### config.mk
export PLATFORM = ihp-sg13g2
export DESIGN_NAME = binar_thresh_ctrl
export DESIGN_NICKNAME = d
export VERILOG_FILES = /design/src/rtl/binar_thresh_ctrl.sv
export SDC_FILE = /design/constraint.sdc
export NUM_CORES = 1
export LEC_CHECK = 0
export BUFFER_PORTS_ARGS = -buffer_cell sg13g2_buf_2
export CAP_MARGIN = 20
export CELL_PAD_IN_SITES_DETAIL_PLACEMENT = 0
export CELL_PAD_IN_SITES_GLOBAL_PLACEMENT = 2
export CORE_MARGIN = 30
export CORE_UTILIZATION = 44
export DETAILED_ROUTE_END_ITERATION = 12
export PLACE_DENSITY_LB_ADDON = 0.1
export SYNTH_ARGS = -nofsm -noshare
export SYNTH_HDL_FRONTEND = slang
export SYNTH_SLANG_ARGS = --single-unit
export TNS_END_PERCENT = 5
### constraint.sdc
create_clock -name clk -period 5.7 [get_ports clk]
set_input_delay 0.285 -clock clk [delete_from_list [all_inputs] [get_ports clk]]
set_output_delay 0.285 -clock clk [all_outputs]
set_load 0.05 [all_outputs]
### src/rtl/binar_thresh_ctrl.sv
// Frame-level threshold controller for the binarizer.
// Accumulates luminance sum/count per frame. At frame end it divides for the
// mean, applies a signed offset plus min/max clamp, and commits the result at
// the next frame start, so the binarizer threshold is stable within a frame.
//
// Handshake: there is no valid/ready pair. Pixels are accepted on any clock
// with de_in=1 and vsync_in=0. frame_done is a single-cycle strobe with no
// backpressure. threshold changes only on a vsync falling-edge commit, or on
// the APPLY cycle when that falling edge arrived while busy.
module binar_thresh_ctrl #(
  parameter int CNT_W   = 21,
  parameter int INIT_TH = 128
) (
  input  logic       clk,
  input  logic       rst_n,
  input  logic       vsync_in,
  input  logic       de_in,
  input  logic [7:0] y_in,
  input  logic       cfg_mode,
  input  logic [7:0] cfg_manual_th,
  input  logic [7:0] cfg_offset,
  input  logic [7:0] cfg_th_min,
  input  logic [7:0] cfg_th_max,
  output logic [7:0] threshold,
  output logic [7:0] mean_out,
  output logic       busy,
  output logic       frame_done,
  output logic [1:0] state_dbg
);

  typedef enum logic [1:0] {
    ACC       = 2'd0,
    DIV       = 2'd1,
    APPLY     = 2'd2,
    IDLE_WAIT = 2'd3
  } state_t;

  localparam int SUM_W = CNT_W + 8;

  state_t             state;
  logic               vsync_d;
  logic [SUM_W-1:0]   sum;
  logic [CNT_W-1:0]   cnt;
  logic [SUM_W-1:0]   rem;
  logic [CNT_W-1:0]   dvs;
  logic [7:0]         q;
  logic [2:0]         k;
  logic               defer;
  logic [7:0]         pending;

  logic               rise;
  logic               fall;
  logic               acc_en;
  logic [SUM_W-1:0]   div_sh;
  logic signed [9:0]  t_s;
  logic [7:0]         sat_v;
  logic [7:0]         clamp_v;
  logic [7:0]         pend_new;

  assign rise      = vsync_in & ~vsync_d;
  assign fall      = ~vsync_in & vsync_d;
  assign acc_en    = de_in & ~vsync_in & ~(&cnt);
  assign div_sh    = {8'd0, dvs} << k;
  assign state_dbg = state;

  // Offset, saturate to 0..255, then min clamp followed by max clamp (max wins).
  always_comb begin
    t_s     = $signed({2'b00, q}) + $signed({{2{cfg_offset[7]}}, cfg_offset});
    sat_v   = t_s[7:0];
    if (t_s[9])      sat_v = 8'd0;
    else if (t_s[8]) sat_v = 8'd255;
    clamp_v = sat_v;
    if (clamp_v < cfg_th_min) clamp_v = cfg_th_min;
    if (clamp_v > cfg_th_max) clamp_v = cfg_th_max;
    pend_new = cfg_mode ? clamp_v : cfg_manual_th;
  end

  // Running frame statistics; any frame start clears them (latched or discarded).
  always_ff @(posedge clk or negedge rst_n) begin
    if (!rst_n) begin
      vsync_d <= 1'b0;
      sum     <= '0;
      cnt     <= '0;
    end else begin
      vsync_d <= vsync_in;
      if (rise) begin
        sum <= '0;
        cnt <= '0;
      end else if (acc_en) begin
        sum <= sum + {{CNT_W{1'b0}}, y_in};
        cnt <= cnt + 1'b1;
      end
    end
  end

  // Control FSM: latch stats, restoring divide, apply/commit threshold.
  always_ff @(posedge clk or negedge rst_n) begin
    if (!rst_n) begin
      state      <= ACC;
      rem        <= '0;
      dvs        <= '0;
      q          <= '0;
      k          <= '0;
      defer      <= 1'b0;
      pending    <= 8'(INIT_TH);
      threshold  <= 8'(INIT_TH);
      mean_out   <= '0;
      busy       <= 1'b0;
      frame_done <= 1'b0;
    end else begin
      frame_done <= 1'b0;
      if (!cfg_mode) pending <= cfg_manual_th;
      // Commit on frame start unless a result is in flight; then defer to APPLY.
      if (fall && !busy) threshold <= pending;
      if (fall && busy && state != APPLY) defer <= 1'b1;
      case (state)
        ACC, IDLE_WAIT: begin
          if (rise) begin
            if (cnt == '0) begin
              state <= IDLE_WAIT;
            end else begin
              rem   <= sum;
              dvs   <= cnt;
              q     <= '0;
              k     <= 3'd7;
              busy  <= 1'b1;
              state <= DIV;
            end
          end
        end
        DIV: begin
          if (rem >= div_sh) begin
            rem  <= rem - div_sh;
            q[k] <= 1'b1;
          end
          if (k == 3'd0) state <= APPLY;
          else           k     <= k - 3'd1;
        end
        APPLY: begin
          pending    <= pend_new;
          mean_out   <= q;
          frame_done <= 1'b1;
          busy       <= 1'b0;
          state      <= ACC;
          if (defer || fall) threshold <= pend_new;
          defer      <= 1'b0;
        end
        default: state <= ACC;
      endcase
    end
  end

endmodule
# After elaboration in Yosys (flattened, before gate mapping)
# Cells that the tools add are included.
# Widths: inputs -> output; s select.
[totals]
mem_count = 0
input_bits = 45
ramBits = 0
word_cells = 102
latchBits = 0
regBits = 141
mem_bits_ro = 0
[op_classes]
addsub = 5
bitwise_logic = 9
n_reduce_logical = 20
n_mul = 0
eq_ne = 10
shift = 1
magnitude_cmp = 5
div = 0
muxes = 38
[op_table]
columns = ["op", "n"]
rows = [
  ["$mux 29", 5],
  ["$mux 8", 13],
  ["$pmux 29 s2", 1],
  ["$mux 21", 2],
  ["$add 29x8->29", 1],
  ["$ge 29x29->1", 1],
  ["$shl 21x3->29", 1],
  ["$sub 29x29->29", 1],
  ["$add 21x1->21 const B", 1],
  ["$logic_not 21->1", 1],
  ["$reduce_and 21->1", 1],
  ["$pmux 8 s2", 1],
  ["$ne 2x2->1 const B", 6],
  ["$add 9x8->10", 1],
  ["$mux 3", 3],
  ["$gt 8x8->1", 1],
  ["$lt 8x8->1", 1],
  ["$or 8x8->8", 1],
  ["$reduce_and 4->1", 2],
  ["$reduce_bool 2->1", 4],
  ["$mux 1", 6],
  ["$mux 2", 3],
  ["$pmux 2 s3", 1],
  ["$pmux 3 s2", 1],
  ["other kinds (18)", 29],
]

# Depth between registers and ports, before layout
# Gate-level depths: netlist of the first run.
[logic_depth]
depth_word = 10
depth_mapped = 21

# Worst setup path after synthesis of the first run
# OpenSTA, ideal clock, no wires.
[synth_timing]
path_type = "input to register"
start = "input cfg_offset[5]"
end = "register threshold[2]"
cell_stages = 20
setup_time_ps = 119
required_time_ps = 5581
arrival_time_ps = 2640
path_slack_ps = 2941
n_path_buf = 5
cell_sequence = "buf_2 -> xnor2_1 -> nor4_2 -> a221oi_1 -> buf_4 -> and2_1 -> a221oi_1 -> nor2_2 -> a21o_1 -> nor4_1 -> or2_1 -> buf_8 -> mux2_1 -> and2_1 -> nor3_1 -> a21o_1 -> buf_4 -> buf_8 -> mux2_1 -> a21o_1"
[synth_between]
elab_chain_cells = 10
[synth_rtl]
columns = ["element", "line_no", "text"]
rows = [
  ["start: declaration", "21", "input logic [7:0] cfg_offset,"],
  ["$add 9x8->10 *", "68", "t_s = $signed({2'b00, q}) + $signed({{2{cfg_offset[7]}}, cfg_offset});"],
  ["$mux 8", "71", "else if (t_s[8]) sat_v = 8'd255;"],
  ["$mux 8 *", "70", "if (t_s[9]) sat_v = 8'd0;"],
  ["$lt 8x8->1", "73", "if (clamp_v < cfg_th_min) clamp_v = cfg_th_min;"],
  ["$mux 8 *", "73", ""],
  ["$gt 8x8->1", "74", "if (clamp_v > cfg_th_max) clamp_v = cfg_th_max;"],
  ["$mux 8 *", "74", ""],
  ["$mux 8 *", "75", "pend_new = cfg_mode ? clamp_v : cfg_manual_th;"],
  ["$mux 8 *", "145", "if (defer || fall) threshold <= pend_new;"],
  ["$mux 8 *", "116", "case (state)"],
  ["end signal: assignment", "106", "threshold <= 8'(INIT_TH);"],
  ["end signal: assignment", "114", "if (fall && !busy) threshold <= pending;"],
  ["end signal: assignment", "145", ""],
  ["end: declaration", "24", "output logic [7:0] threshold,"],
]
# Every way passes the cells marked *; elsewhere a longest branch is shown, timed or not.
# A chain may end at the register's enable or synchronous reset.

# Final worst setup path of the first run
[layout_timing]
start = "register k[1]"
end = "register rem[2]"
[layout_between]
elab_chain_cells = 4
elab_cells_between_ends = 7
cone_classes = "1 x add/sub; 1 x order compare; 1 x eq/ne; 1 x shift; 2 x mux; 1 x reduce/logical"
[layout_rtl]
columns = ["element", "line_no", "text"]
rows = [
  ["start: declaration", "47", "logic [2:0] k;"],
  ["start signal: assignment", "137", "else k <= k - 3'd1;"],
  ["$shl 21x3->29 *", "63", "assign div_sh = {8'd0, dvs} << k;"],
  ["$sub 29x29->29 or $ge 29x29->1 (tied branches)", "133, 132", ""],
  ["$mux 29 or $ne 2x2->1 (tied branches)", "--", ""],
  ["$pmux 29 s2 or $reduce_and 4->1 (tied branches)", "--", ""],
  ["end signal: assignment", "122", "rem <= sum;"],
  ["end signal: assignment", "133", "rem <= rem - div_sh;"],
  ["end: declaration", "44", "logic [SUM_W-1:0] rem;"],
]
# Every way passes the cells marked *; elsewhere a longest branch is shown, timed or not. The select of a mux whose other input is x is not followed.

==> results of run 1 <==
registers in the layout (all words and copies together), names as in the netlist:
name and flops:
cnt 21, busy 1, vsync_d 1, sum 29, q 8, defer 1, k 3, threshold 8
state_dbg 2, pending 8, dvs 21, mean_out 8, frame_done 1, rem 29
power by group through the flow:
stage	clock network [W]	logic [W]	registers, W
CTS	0.00125	0.00195	0.00183
finish	0.00123	0.00195	0.00183
floorplan	0	0.00160	0.00185
detailed placement	0	0.00194	0.00184
global placement	0	0.00193	0.00184
global route	0.00130	0.00213	0.00186
layout make-up:
class,count,area [sq um]
timing repair buffer,158,1260
fill,2617,22400
inverter,67,367
clock buffer,49,1500
clock inverter,13,70.8
sequential,141,6910
multi-input combinational,998,10900
cell families (layout without fill, tap and decap cells):
family          after synthesis  in the layout  share of synthesized area (%)
flops                       141            141                           35.8
compound gates              343            343                           17.8
xor+xnor                     84             84                           6.32
mux                          91             91                           10.8
buf+inv                     185            287                           7.57
simple gates                480            480                           21.7
critical path, stage by stage (launching register included):
cell and delay, ns:
sg13g2_dfrbpq_1 0.23, sg13g2_buf_1 0.20, sg13g2_buf_1 0.25, sg13g2_buf_1 0.20, sg13g2_mux2_1 0.21, sg13g2_a22oi_1 0.22, sg13g2_nor2_1 0.10, sg13g2_o21ai_1 0.23
sg13g2_nand4_1 0.17, sg13g2_nand3_1 0.17, sg13g2_a22oi_1 0.17, sg13g2_o21ai_1 0.26, sg13g2_nand4_1 0.17, sg13g2_nand4_1 0.12, sg13g2_a21oi_1 0.11, sg13g2_nor2_2 0.15
sg13g2_buf_1 0.21, sg13g2_buf_1 0.20, sg13g2_buf_1 0.19, sg13g2_buf_1 0.19, sg13g2_o21ai_1 0.08, sg13g2_a22oi_1 0.08
per-stage QoR:
step           hold WS, ns  cells
6_report            0.0733   1426
5_1_grt             0.0426   1426
4_1_cts             0.0442   1426
3_5_place_dp         0.289   1364
3_3_place_gp         0.284   1364
2_1_floorplan        0.270   1324
path summary, 6_finish.rpt:
check	from	endpoint	slack, ns
max	k[1]	rem[2]	1.66
min in group asynchronous	rst_n	frame_done	0.17
max reg2reg	k[1]	rem[2]	1.66
min reg2reg	defer	defer	0.29
max in group asynchronous	rst_n	sum[18]	4.04
min	cfg_mode	pending[7]	0.07
synth_stat cells, drive strengths merged, types with 29 or more instances:
cell    instances  area [sq um]
xnor2          46           668
nand3          74           671
o21ai         156          1420
inv            67           367
a22oi          55           597
xor2           38           552
dfrbpq        141          6910
a21oi          80           726
nor2          130           954
mux2           69          1250
nor2b          31           281
nand2          86           628
buf           118          1090
a21o           29           368
and2           35           318
routing by layer:
layer	track usage [%]	routed length [um]
Metal2	15.9	19500
Metal3	13.6	20400
Metal4	0	478
Metal5	0	0
==> impl_summary.log, run 1 <==
INFO  metric run_status = complete, but fails checks
INFO  metric failed_checks = max-fanout violations
INFO  metric maximum_number_of_pins_on_one_net_before_global_route_repair = 17
INFO  metric drt_drc_violations_left = 0
INFO  metric grt_pass1_wl = 63500 um
INFO  metric timing_worst_setup_path_type = reg2reg
INFO  metric rsz0062_at_grt = no
INFO  metric cp.arrival = approximately 4.3 ns
INFO  metric ir_worst_vdd = 2.35 mV
INFO  metric finalCritPeriodShare = between 70% and 80%
INFO  metric power = approximately 0.005 W
INFO  metric cts_setup_buffers = 0
INFO  metric insertedDiodeCount = 0
INFO  metric synthDistinctLibCells = 35
INFO  metric globalRouteTotalUtil = about 7.3%
INFO  metric cts.path.max_buffers = 3
INFO  metric first_global_vias = 9920
INFO  metric timing.critical_path.from_type = flop
INFO  metric min_path_cells = 2
INFO  metric timing_max_transition_violations_final = 0
INFO  metric cp_data_required_time = approximately 5.9 ns
INFO  metric clock_power_share = about a quarter
INFO  metric maxCapViolCount = 0
INFO  metric tapcell.inserted = 0
INFO  metric pin_count = 65
INFO  metric placeableCoreArea = between 40000 and 50000 sq um
INFO  metric post_synth_instance_area = 19300 sq um
INFO  metric initial_antenna_violation_count = 0
INFO  metric worst_r2r_path_depth = 21
INFO  metric cellLeakagePower = between 1000 and 1500 nW
INFO  metric dpl-instance-area = 19500 sq um
INFO  metric relative_area_change_from_synthesis_to_final_layout = 9.04%
INFO  metric finalWirelength = approximately 40000 um
INFO  metric post-dp-hpwl = 31500 um
INFO  metric timing.final.crit_period = 4.04 ns
INFO  metric stdcell_area = 21100 sq um
INFO  metric hold_viol = 0
INFO  metric postSynthCellCount = 1324
INFO  metric syn_area_per_cell = roughly 15 sq um
INFO  metric setup_viol = 0
INFO  metric place.port_buffers = 64
INFO  metric die_x = ~270 um
INFO  metric drtAntennaViolNets = 0
INFO  metric ctsRootBufferMaster = sg13g2_buf_8
INFO  metric max_clock_freq = 247 MHz
INFO  metric layout-drive-gt1-share = under 10%
INFO  metric detailedPlace.worstSlack = between 1.5 and 2 ns
INFO  metric register_area_share_after_synthesis = 35.8%
INFO  metric drt_first_iter_violations = around 370
INFO  metric swShare = approximately a third
INFO  metric std_cell_rows = 55
INFO  metric design.final.nets = 1460
INFO  metric floorplan.die_area = slightly above 70000 sq um
INFO  metric number_of_cts_inserted_buffers = between 40 and 50
INFO  metric pwr_density_cell = between 200 and 250 nW/um^2
INFO  metric critical_path_peak_fanout = 8
INFO  metric layout.cells.most_common = sg13g2_o21ai_1
INFO  metric cts_tree = built
INFO  metric firstDrtPassIters = 4
INFO  metric fp.dieH = approximately 270 um
INFO  metric htree_num_levels = 5
INFO  metric ctsResizeCount = 0
INFO  metric cts_num_sinks = 141
INFO  metric synth-seq-cells = 141
INFO  metric worst_clock_skew_on_the_final_layout = between 0.01 and 0.015 ns
INFO  metric routabilityCongestion = about 0.50
INFO  metric final.setup.tns = 0 ns
INFO  metric seqPwrFrac = 36.6%
INFO  metric yosysWarningCount = 1
INFO  metric tightestPinTransition = 0.420 ns
INFO  metric worstSkewPairLatency = 0.38 ns
INFO  metric path_class_of_the_lowest_slack_min_delay_path = in2reg
INFO  metric worstSetupEndpointType = flop
INFO  metric switching_component_of_the_power = 0.00164 W
INFO  metric final_cell_mix = sg13g2_o21ai_1 (156), sg13g2_dfrbpq_1 (141), sg13g2_nor2_1 (127)
INFO  metric path_clk_slew = 0.03 ns
INFO  metric drv_fanout = 1
INFO  metric power_report.internal_total = 0.00337 W
INFO  metric maxSlewHeadroom = between 80% and 90%
INFO  metric floorplan.initialDensity = 44.5%
INFO  metric final_worst_path_setup_slack = ~1.7 ns
INFO  metric routed_wire_length_per_instance = around 28 um
INFO  metric syn-num-nets = approximately 1400
INFO  metric cts-hold-fix-buffers = 0
INFO  metric vias = roughly 9400
INFO  metric grt_overflow = 0
INFO  metric share_comb_of_total_power = between 30 and 40%
INFO  metric synthFlopType = sg13g2_dfrbpq_1
INFO  metric final_core_utilization = between 40% and 50%
INFO  metric vias_per_cell = 6.60
Power figures use the tool's default switching activity.
==> run 2, diff against run 1 <==
CORE_UTILIZATION = 41   (was 44)
clock period = 4.1 ns   (was 5.7 ns; I/O delays follow)
==> run 2 against run 1 <==
The run still ends with max-fanout violations unresolved. Core utilization is 3.0 points lower. Routed wire length rose by 3.0%. Final area rose by 0.85%. First-iteration DRC count fell by 2.2%. Worst setup slack lost 1.1 ns. Clock-buffer cell count did not move. Sequential power increased by 39%. Clock power grew 38%. Critical path type unchanged.
==> impl_summary.log, run 2 (synthesis results as in run 1) <==
INFO  metric run_status = complete, but fails checks
INFO  metric failed_checks = max-fanout violations
INFO  metric finalCritPeriodShare = 86.6% (+16 points)
INFO  metric maximum_number_of_pins_on_one_net_before_global_route_repair = 17 (unchanged)
INFO  metric power = 0.00704 W (+40%)
INFO  metric routabilityCongestion = 0.502 (+0.64%)
INFO  metric post-dp-hpwl = 32700 um (+3.9%)
INFO  metric worst_r2r_startpoint = q[1]
INFO  metric final_cell_mix = sg13g2_o21ai_1 (156), sg13g2_dfrbpq_1 (141), sg13g2_nor2_1 (127)
INFO  metric maxSlewHeadroom = 83.4% (+0.18 points)
INFO  metric drt_drc_violations_left = 0 (unchanged)
INFO  metric initial_antenna_violation_count = 0 (unchanged)
INFO  metric ff2ff_setup_slack = 0.55 ns (-1.11 ns)
INFO  metric timing_max_transition_violations_final = 0 (unchanged)
INFO  metric relative_area_change_from_synthesis_to_final_layout = 9.97%
INFO  metric cp_data_required_time = 4.35 ns (-1.59 ns)
INFO  metric pwr_density_cell = 331 nW/um^2 (+39%)
INFO  metric die_x = 277 um (+2.8%)
INFO  metric setup_viol = 0 (unchanged)
INFO  metric vias = 9593 (+2.0%)
INFO  metric num-fill-cells = 2876 (+9.9%)
INFO  metric critical_path_cell_count = 19 (-9.5%)
INFO  metric dpl-instance-area = 19600 sq um (+0.42%)
INFO  metric worstSetupEndpointType = flop
INFO  metric launching_element_of_the_worst_setup_path = q[1]
INFO  metric hold_path_end = pending[0]
INFO  metric max_clock_freq = 282 MHz (+14%)
INFO  metric cts_tree = built
INFO  metric globalRouteTotalUtil = 7.11% (-0.22 points)
INFO  metric ctsRootBufferMaster = sg13g2_buf_8
INFO  metric path_clk_slew = 0.03 ns (about the same)
INFO  metric hold_viol = 0 (unchanged)
INFO  metric std_cell_rows = 57 (+3.6%)
INFO  metric placeableCoreArea = 46600 sq um (+7.4%)
INFO  metric timing.critical_path.from_type = flop
INFO  metric routed_wire_length_per_instance = 28.9 um (+1.8%)
INFO  metric holdCritStartpoint = cfg_manual_th[0]
INFO  metric tapcell.inserted = 0 (unchanged)
INFO  metric crit_path_cell_trace = a22oi_1 -> o21ai_1 -> a221oi_1 -> o21ai_1 -> nand3b_1 -> nand2_2 -> a221oi_1 -> nor4_1 -> or2_1 -> buf_1 -> buf_1 -> mux2_1 -> a221oi_1 -> nand2b_1 -> a21o_1 -> buf_1 -> buf_1 -> mux2_1 -> a21o_1
INFO  metric drv_fanout = 1 (unchanged)
INFO  metric ir_worst_vdd = 5.47 mV (+130%)
INFO  metric maxCapViolCount = 0 (unchanged)
INFO  metric cts.path.max_buffers = 3 (unchanged)
INFO  metric firstDrtPassIters = 4 (unchanged)
INFO  metric critical_path_peak_fanout = 8 (unchanged)
INFO  metric drtAntennaViolNets = 0 (unchanged)
INFO  metric place.port_buffers = 64 (unchanged)
INFO  metric timing.critical_path.mode_cell = sg13g2_buf_1
INFO  metric design.final.nets = 1477 (+1.2%)
INFO  metric worst_clock_skew_on_the_final_layout = 0.00597 ns (-0.00517 ns)
INFO  metric worstReg2RegEnd = threshold[0]
INFO  metric htree_num_levels = 5 (unchanged)
INFO  metric worst_r2r_path_depth = 19 (-9.5%)
INFO  metric crit_slowest_cell = sg13g2_a221oi_1
INFO  metric critical-path-max-stage-delay = 0.40 ns (+0.14 ns)
INFO  metric pin_count = 65 (unchanged)
INFO  metric rsz0062_at_grt = no
INFO  metric cellLeakagePower = 1690 nW (+13%)
INFO  metric reg_top3 = rem (29), sum (29)
INFO  metric first_global_vias = 9909 (-0.11%)
INFO  metric fp.dieH = 277 um (+2.8%)
INFO  metric timing.final.crit_period = 3.55 ns (-0.493 ns)
INFO  metric cts_num_sinks = 141 (unchanged)
INFO  metric final.setup.tns = 0 ns (unchanged)
INFO  metric grt_pass1_wl = 64900 um (+2.2%)
INFO  metric layout.cells.most_common = sg13g2_o21ai_1
INFO  metric grt_overflow = 0 (unchanged)
INFO  metric layout-drive-gt1-share = 8.45% (-0.031 points)
INFO  metric drt_first_iter_violations = 363 (-2.2%)
INFO  metric timing_worst_setup_path_type = reg2reg
INFO  metric floorplan.die_area = 76700 sq um (+5.7%)
INFO  metric worstSkewPairLatency = 0.37 ns (about the same)
INFO  metric floorplan.initialDensity = 41.4% (-3.1 points)
INFO  metric insertedDiodeCount = 0 (unchanged)
INFO  metric path_class_of_the_lowest_slack_min_delay_path = in2reg
INFO  metric vias_per_cell = 6.65 (+0.80%)
INFO  metric min_path_cells = 3 (+1)
INFO  metric number_of_cts_inserted_buffers = 49 (unchanged)
INFO  metric critical-path-top-delay-family = compound AO/OA/AOI/OAI gates
INFO  metric finalWirelength = 41700 um (+3.0%)
INFO  metric ctsResizeCount = 0 (unchanged)
INFO  metric crit_buf_inv = 4 (-3)
INFO  metric tightestPinTransition = 0.415 ns (-0.00450 ns)
INFO  metric stdcell_area = 21200 sq um (+0.85%)
INFO  metric cp.arrival = 3.80 ns (-0.49 ns)
[run 2: layout make-up]
class                   instances  area [sq um]  share of cell area (%)
clock buffers                  49          1500                    7.08
clock inverters                13          70.8                   0.333
inverters                      67           367                    1.73
multi-input cells             998         10900                    51.5
flip-flops and latches        141          6910                    32.5
repair buffers                175          1440                    6.80
[run 2: per-stage QoR]
step           hold WS (ns)  worst slack, ns  util (%)  instances
2_1_floorplan         0.237             1.42         -       1324
3_3_place_gp          0.287            0.701      41.9       1375
3_5_place_dp          0.291            0.565      41.9       1375
4_1_cts            0.000275            0.578      45.4       1439
5_1_grt              0.0270            0.265      45.5       1443
6_report             0.0413            0.550      45.5       1443
[run 2: worst min-delay path: cells and delay by family]
family / cells / cell delay [ns]
AOI/OAI and AO/OA: 1 / 0.06
buffers and inverters: 2 / 0.10
[run 2: power by group]
group	switching, W	internal [W]	total (W)
Combinational	0.00157	0.00122	0.00279
Sequential	0.000206	0.00234	0.00255
Clock	0.000534	0.00117	0.00170
[run 2: worst max-delay path by stage]
stage | slack, ns | to
floorplan | 1.42 | threshold[2]
global placement | 0.70 | threshold[0]
detailed placement | 0.56 | threshold[0]
CTS | 0.58 | threshold[0]
global route | 0.27 | pending[0]
finish | 0.55 | threshold[0]
[run 2: timing repair]
item                                    in CTS  in global routing
endpoints found under the hold margin        2                  4
endpoints found under the setup margin       0                  0
setup buffers                                0                  0
hold buffers                                 2                  4
[run 2: routing by layer]
metal	track usage [%]	routed length, um	vias up
Metal1	-	-	5008
Metal2	15.4	20400	4532
Metal3	13.2	21200	53
Metal4	0	131	0
Metal5	0	0	-
==> run 3, diff against run 2 <==
CTS_CLUSTER_DIAMETER = 60   (was not set)
HOLD_SLACK_MARGIN = 0.08   (was not set)
==> run 3 against run 2 <==
The run still ends with max-fanout violations unresolved. Worst hold slack improved by 0.078 ns. Routed wire length about the same. Clock skew about the same. Worst setup slack got worse by 0.00078 ns. Fmax about the same. Sequential share of layout area decreased by 0.22 points. Global-route usage about the same. Combinational power about the same.
==> impl_summary.log, run 3 (synthesis results as in run 1) <==
INFO  metric run_status = complete, but fails checks
INFO  metric failed_checks = max-fanout violations
INFO  metric critical-path-max-stage-delay = 0.40 ns (about the same)
INFO  metric drt_drc_violations_left = 0 (unchanged)
INFO  metric maxSlewHeadroom = 83.4% (about the same)
INFO  metric cts.path.max_buffers = 3 (unchanged)
INFO  metric stdcell_area = 21400 sq um (+0.69%)
INFO  metric cts_setup_buffers = 0 (unchanged)
INFO  metric critical_path_peak_fanout = 8 (unchanged)
INFO  metric ctsRootBufferMaster = sg13g2_buf_8
INFO  metric hold_viol = 0 (unchanged)
INFO  metric place.port_buffers = 64 (unchanged)
INFO  metric post-dp-hpwl = 32700 um (unchanged)
INFO  metric final_cell_mix = sg13g2_o21ai_1 (156), sg13g2_dfrbpq_1 (141), sg13g2_nor2_1 (127)
INFO  metric drv_fanout = 1 (unchanged)
INFO  metric fp.dieH = 277 um (unchanged)
INFO  metric grt_pass1_wl = 65100 um (+0.33%)
INFO  metric multi_input_comb_area = 10900 sq um (unchanged)
INFO  metric cellLeakagePower = 1680 nW (-0.30%)
INFO  metric die_x = 277 um (unchanged)
INFO  metric finalWirelength = 41700 um (about the same)
INFO  metric std_cell_rows = 57 (unchanged)
INFO  metric number_of_cts_inserted_buffers = 49 (unchanged)
INFO  metric worst_clock_skew_on_the_final_layout = 0.00592 ns (-0.0000527 ns)
INFO  metric timing_max_transition_violations_final = 0 (unchanged)
INFO  metric grt_overflow = 0 (unchanged)
INFO  metric floorplan.die_area = 76700 sq um (unchanged)
INFO  metric final.setup.tns = 0 ns (unchanged)
INFO  metric routed_wire_length_per_instance = 28.7 um (-0.54%)
INFO  metric design.final.nets = 1486 (+0.61%)
INFO  metric relative_area_change_from_synthesis_to_final_layout = 10.7%
INFO  metric firstDrtPassIters = 4 (unchanged)
INFO  metric final.hold.worst_slack = 0.119 ns (+0.0776 ns)
INFO  metric num-fill-cells = 2862 (-0.49%)
INFO  metric timing.critical_path.mode_cell = sg13g2_buf_1
INFO  metric vias_per_cell = 6.63 (-0.26%)
INFO  metric path_clk_slew = 0.03 ns (about the same)
INFO  metric rsz0062_at_grt = no
INFO  metric htree_num_levels = 5 (unchanged)
INFO  metric first_global_vias = 9952 (+0.43%)
INFO  metric cp.arrival = 3.80 ns (about the same)
INFO  metric cp_data_required_time = 4.35 ns (about the same)
INFO  metric insertedDiodeCount = 0 (unchanged)
INFO  metric drtAntennaViolNets = 0 (unchanged)
INFO  metric crit_buf_inv = 4 (unchanged)
INFO  metric placeableCoreArea = 46600 sq um (unchanged)
INFO  metric maxCapViolCount = 0 (unchanged)
INFO  metric tightestPinTransition = 0.415 ns (-0.0000174 ns)
INFO  metric drt_first_iter_violations = 389 (+7.2%)
INFO  metric worstSkewPairLatency = 0.37 ns (about the same)
INFO  metric reg_top3 = rem (29), sum (29)
INFO  metric ir_worst_vdd = 5.46 mV (-0.12%)
INFO  metric finalCritPeriodShare = 86.6% (about the same)
INFO  metric maximum_number_of_pins_on_one_net_before_global_route_repair = 17 (unchanged)
INFO  metric floorplan.initialDensity = 41.4% (unchanged)
INFO  metric timing.critical_path.from_type = flop
INFO  metric pwr_density_cell = 329 nW/um^2 (-0.62%)
INFO  metric setup_viol = 0 (unchanged)
INFO  metric dpl-instance-area = 19600 sq um (unchanged)
INFO  metric cts_tree = built
INFO  metric max_clock_freq = 282 MHz (about the same)
INFO  metric tapcell.inserted = 0 (unchanged)
INFO  metric worstSetupEndpointType = flop
INFO  metric critical-path-top-delay-family = compound AO/OA/AOI/OAI gates
INFO  metric crit_slowest_cell = sg13g2_a221oi_1
INFO  metric pin_count = 65 (unchanged)
INFO  metric path_class_of_the_lowest_slack_min_delay_path = in2reg
INFO  metric power = 0.00704 W (about the same)
INFO  metric initial_antenna_violation_count = 0 (unchanged)
INFO  metric crit_path_cell_trace = a22oi_1 -> o21ai_1 -> a221oi_1 -> o21ai_1 -> nand3b_1 -> nand2_2 -> a221oi_1 -> nor4_1 -> or2_1 -> buf_1 -> buf_1 -> mux2_1 -> a221oi_1 -> nand2b_1 -> a21o_1 -> buf_1 -> buf_1 -> mux2_1 -> a21o_1
INFO  metric ctsResizeCount = 0 (unchanged)
INFO  metric final_core_utilization = 45.8% (+0.32 points)
INFO  metric routabilityCongestion = 0.502 (unchanged)
INFO  metric layout.cells.most_common = sg13g2_o21ai_1
INFO  metric globalRouteTotalUtil = 7.13% (+0.022 points)
INFO  metric timing_worst_setup_path_type = reg2reg
INFO  metric timing.final.crit_period = 3.55 ns (+0.000785 ns)
INFO  metric final-seq-area = 6910 sq um (unchanged)
INFO  metric vias = 9628 (+0.36%)
INFO  metric cts_num_sinks = 141 (unchanged)
INFO  metric layout-drive-gt1-share = 8.40% (-0.052 points)
==> run 3: changes by cell type in the layout (fill, tap and decap cells not counted) <==
cell                  delta
sg13g2_dlygate4sd3_1     +9
==> run 3: path summary, 6_finish.rpt <==
kind                          from      endpoint  slack, ns  cells after the start
max in group asynchronous    rst_n       sum[15]       2.50                      7
max                           q[1]  threshold[0]       0.55                     19
min                        y_in[7]        sum[7]       0.12                      4
min reg2reg                  defer         defer       0.29                      2
max reg2reg                   q[1]  threshold[0]       0.55                     19
min in group asynchronous    rst_n   mean_out[4]       0.46                      2
==> run 3: repair_timing <==
action	4_1_cts	5_1_grt
hold endpoints to repair	24	0
endpoints found under the setup margin	0	0
hold buffers	15	0
==> run 3: per-layer routing <==
| metal | up-vias | GRT usage [%] | routed length [um] |
|---|---|---|---|
| Metal1 | 5029 | - | - |
| Metal4 | 2 | 0 | 352 |
| Metal5 | - | 0 | 4 |
| Metal3 | 63 | 13.2 | 21200 |
| Metal2 | 4534 | 15.4 | 20100 |
==> run 3: layout make-up <==
type                    count  area share, %
clock inverters            13          0.331
flip-flops and latches    141           32.3
multi-input cells         998           51.2
repair buffers            184           7.44
clock buffers              49           7.03
inverters                  67           1.71
==> run 3: where the power goes <==
part | total, W | switching [W] | internal [W]
Clock | 0.00170 | 0.000534 | 0.00117
Sequential | 0.00255 | 0.000206 | 0.00234
Combinational | 0.00279 | 0.00157 | 0.00122
Total | 0.00704 | 0.00231 | 0.00473
==> run 3: worst register-to-register path, stage delays in order (launching register included) <==
cell	delay [ns]
sg13g2_dfrbpq_1	0.23
sg13g2_a22oi_1	0.16
sg13g2_o21ai_1	0.19
sg13g2_a221oi_1	0.40
sg13g2_o21ai_1	0.25
sg13g2_nand3b_1	0.20
sg13g2_nand2_2	0.08
sg13g2_a221oi_1	0.08
sg13g2_nor4_1	0.21
sg13g2_or2_1	0.20
sg13g2_buf_1	0.18
sg13g2_buf_1	0.15
sg13g2_mux2_1	0.21
sg13g2_a221oi_1	0.14
sg13g2_nand2b_1	0.08
sg13g2_a21o_1	0.12
sg13g2_buf_1	0.14
sg13g2_buf_1	0.16
sg13g2_mux2_1	0.15
sg13g2_a21o_1	0.11
==> run 3: per-stage QoR <==
| step | std cells | setup slack, ns |
|---|---|---|
| floorplan | 1324 | 1.42 |
| global placement | 1375 | 0.701 |
| detailed placement | 1375 | 0.565 |
| CTS | 1452 | 0.578 |
| global route | 1452 | 0.265 |
| finish | 1452 | 0.549 |
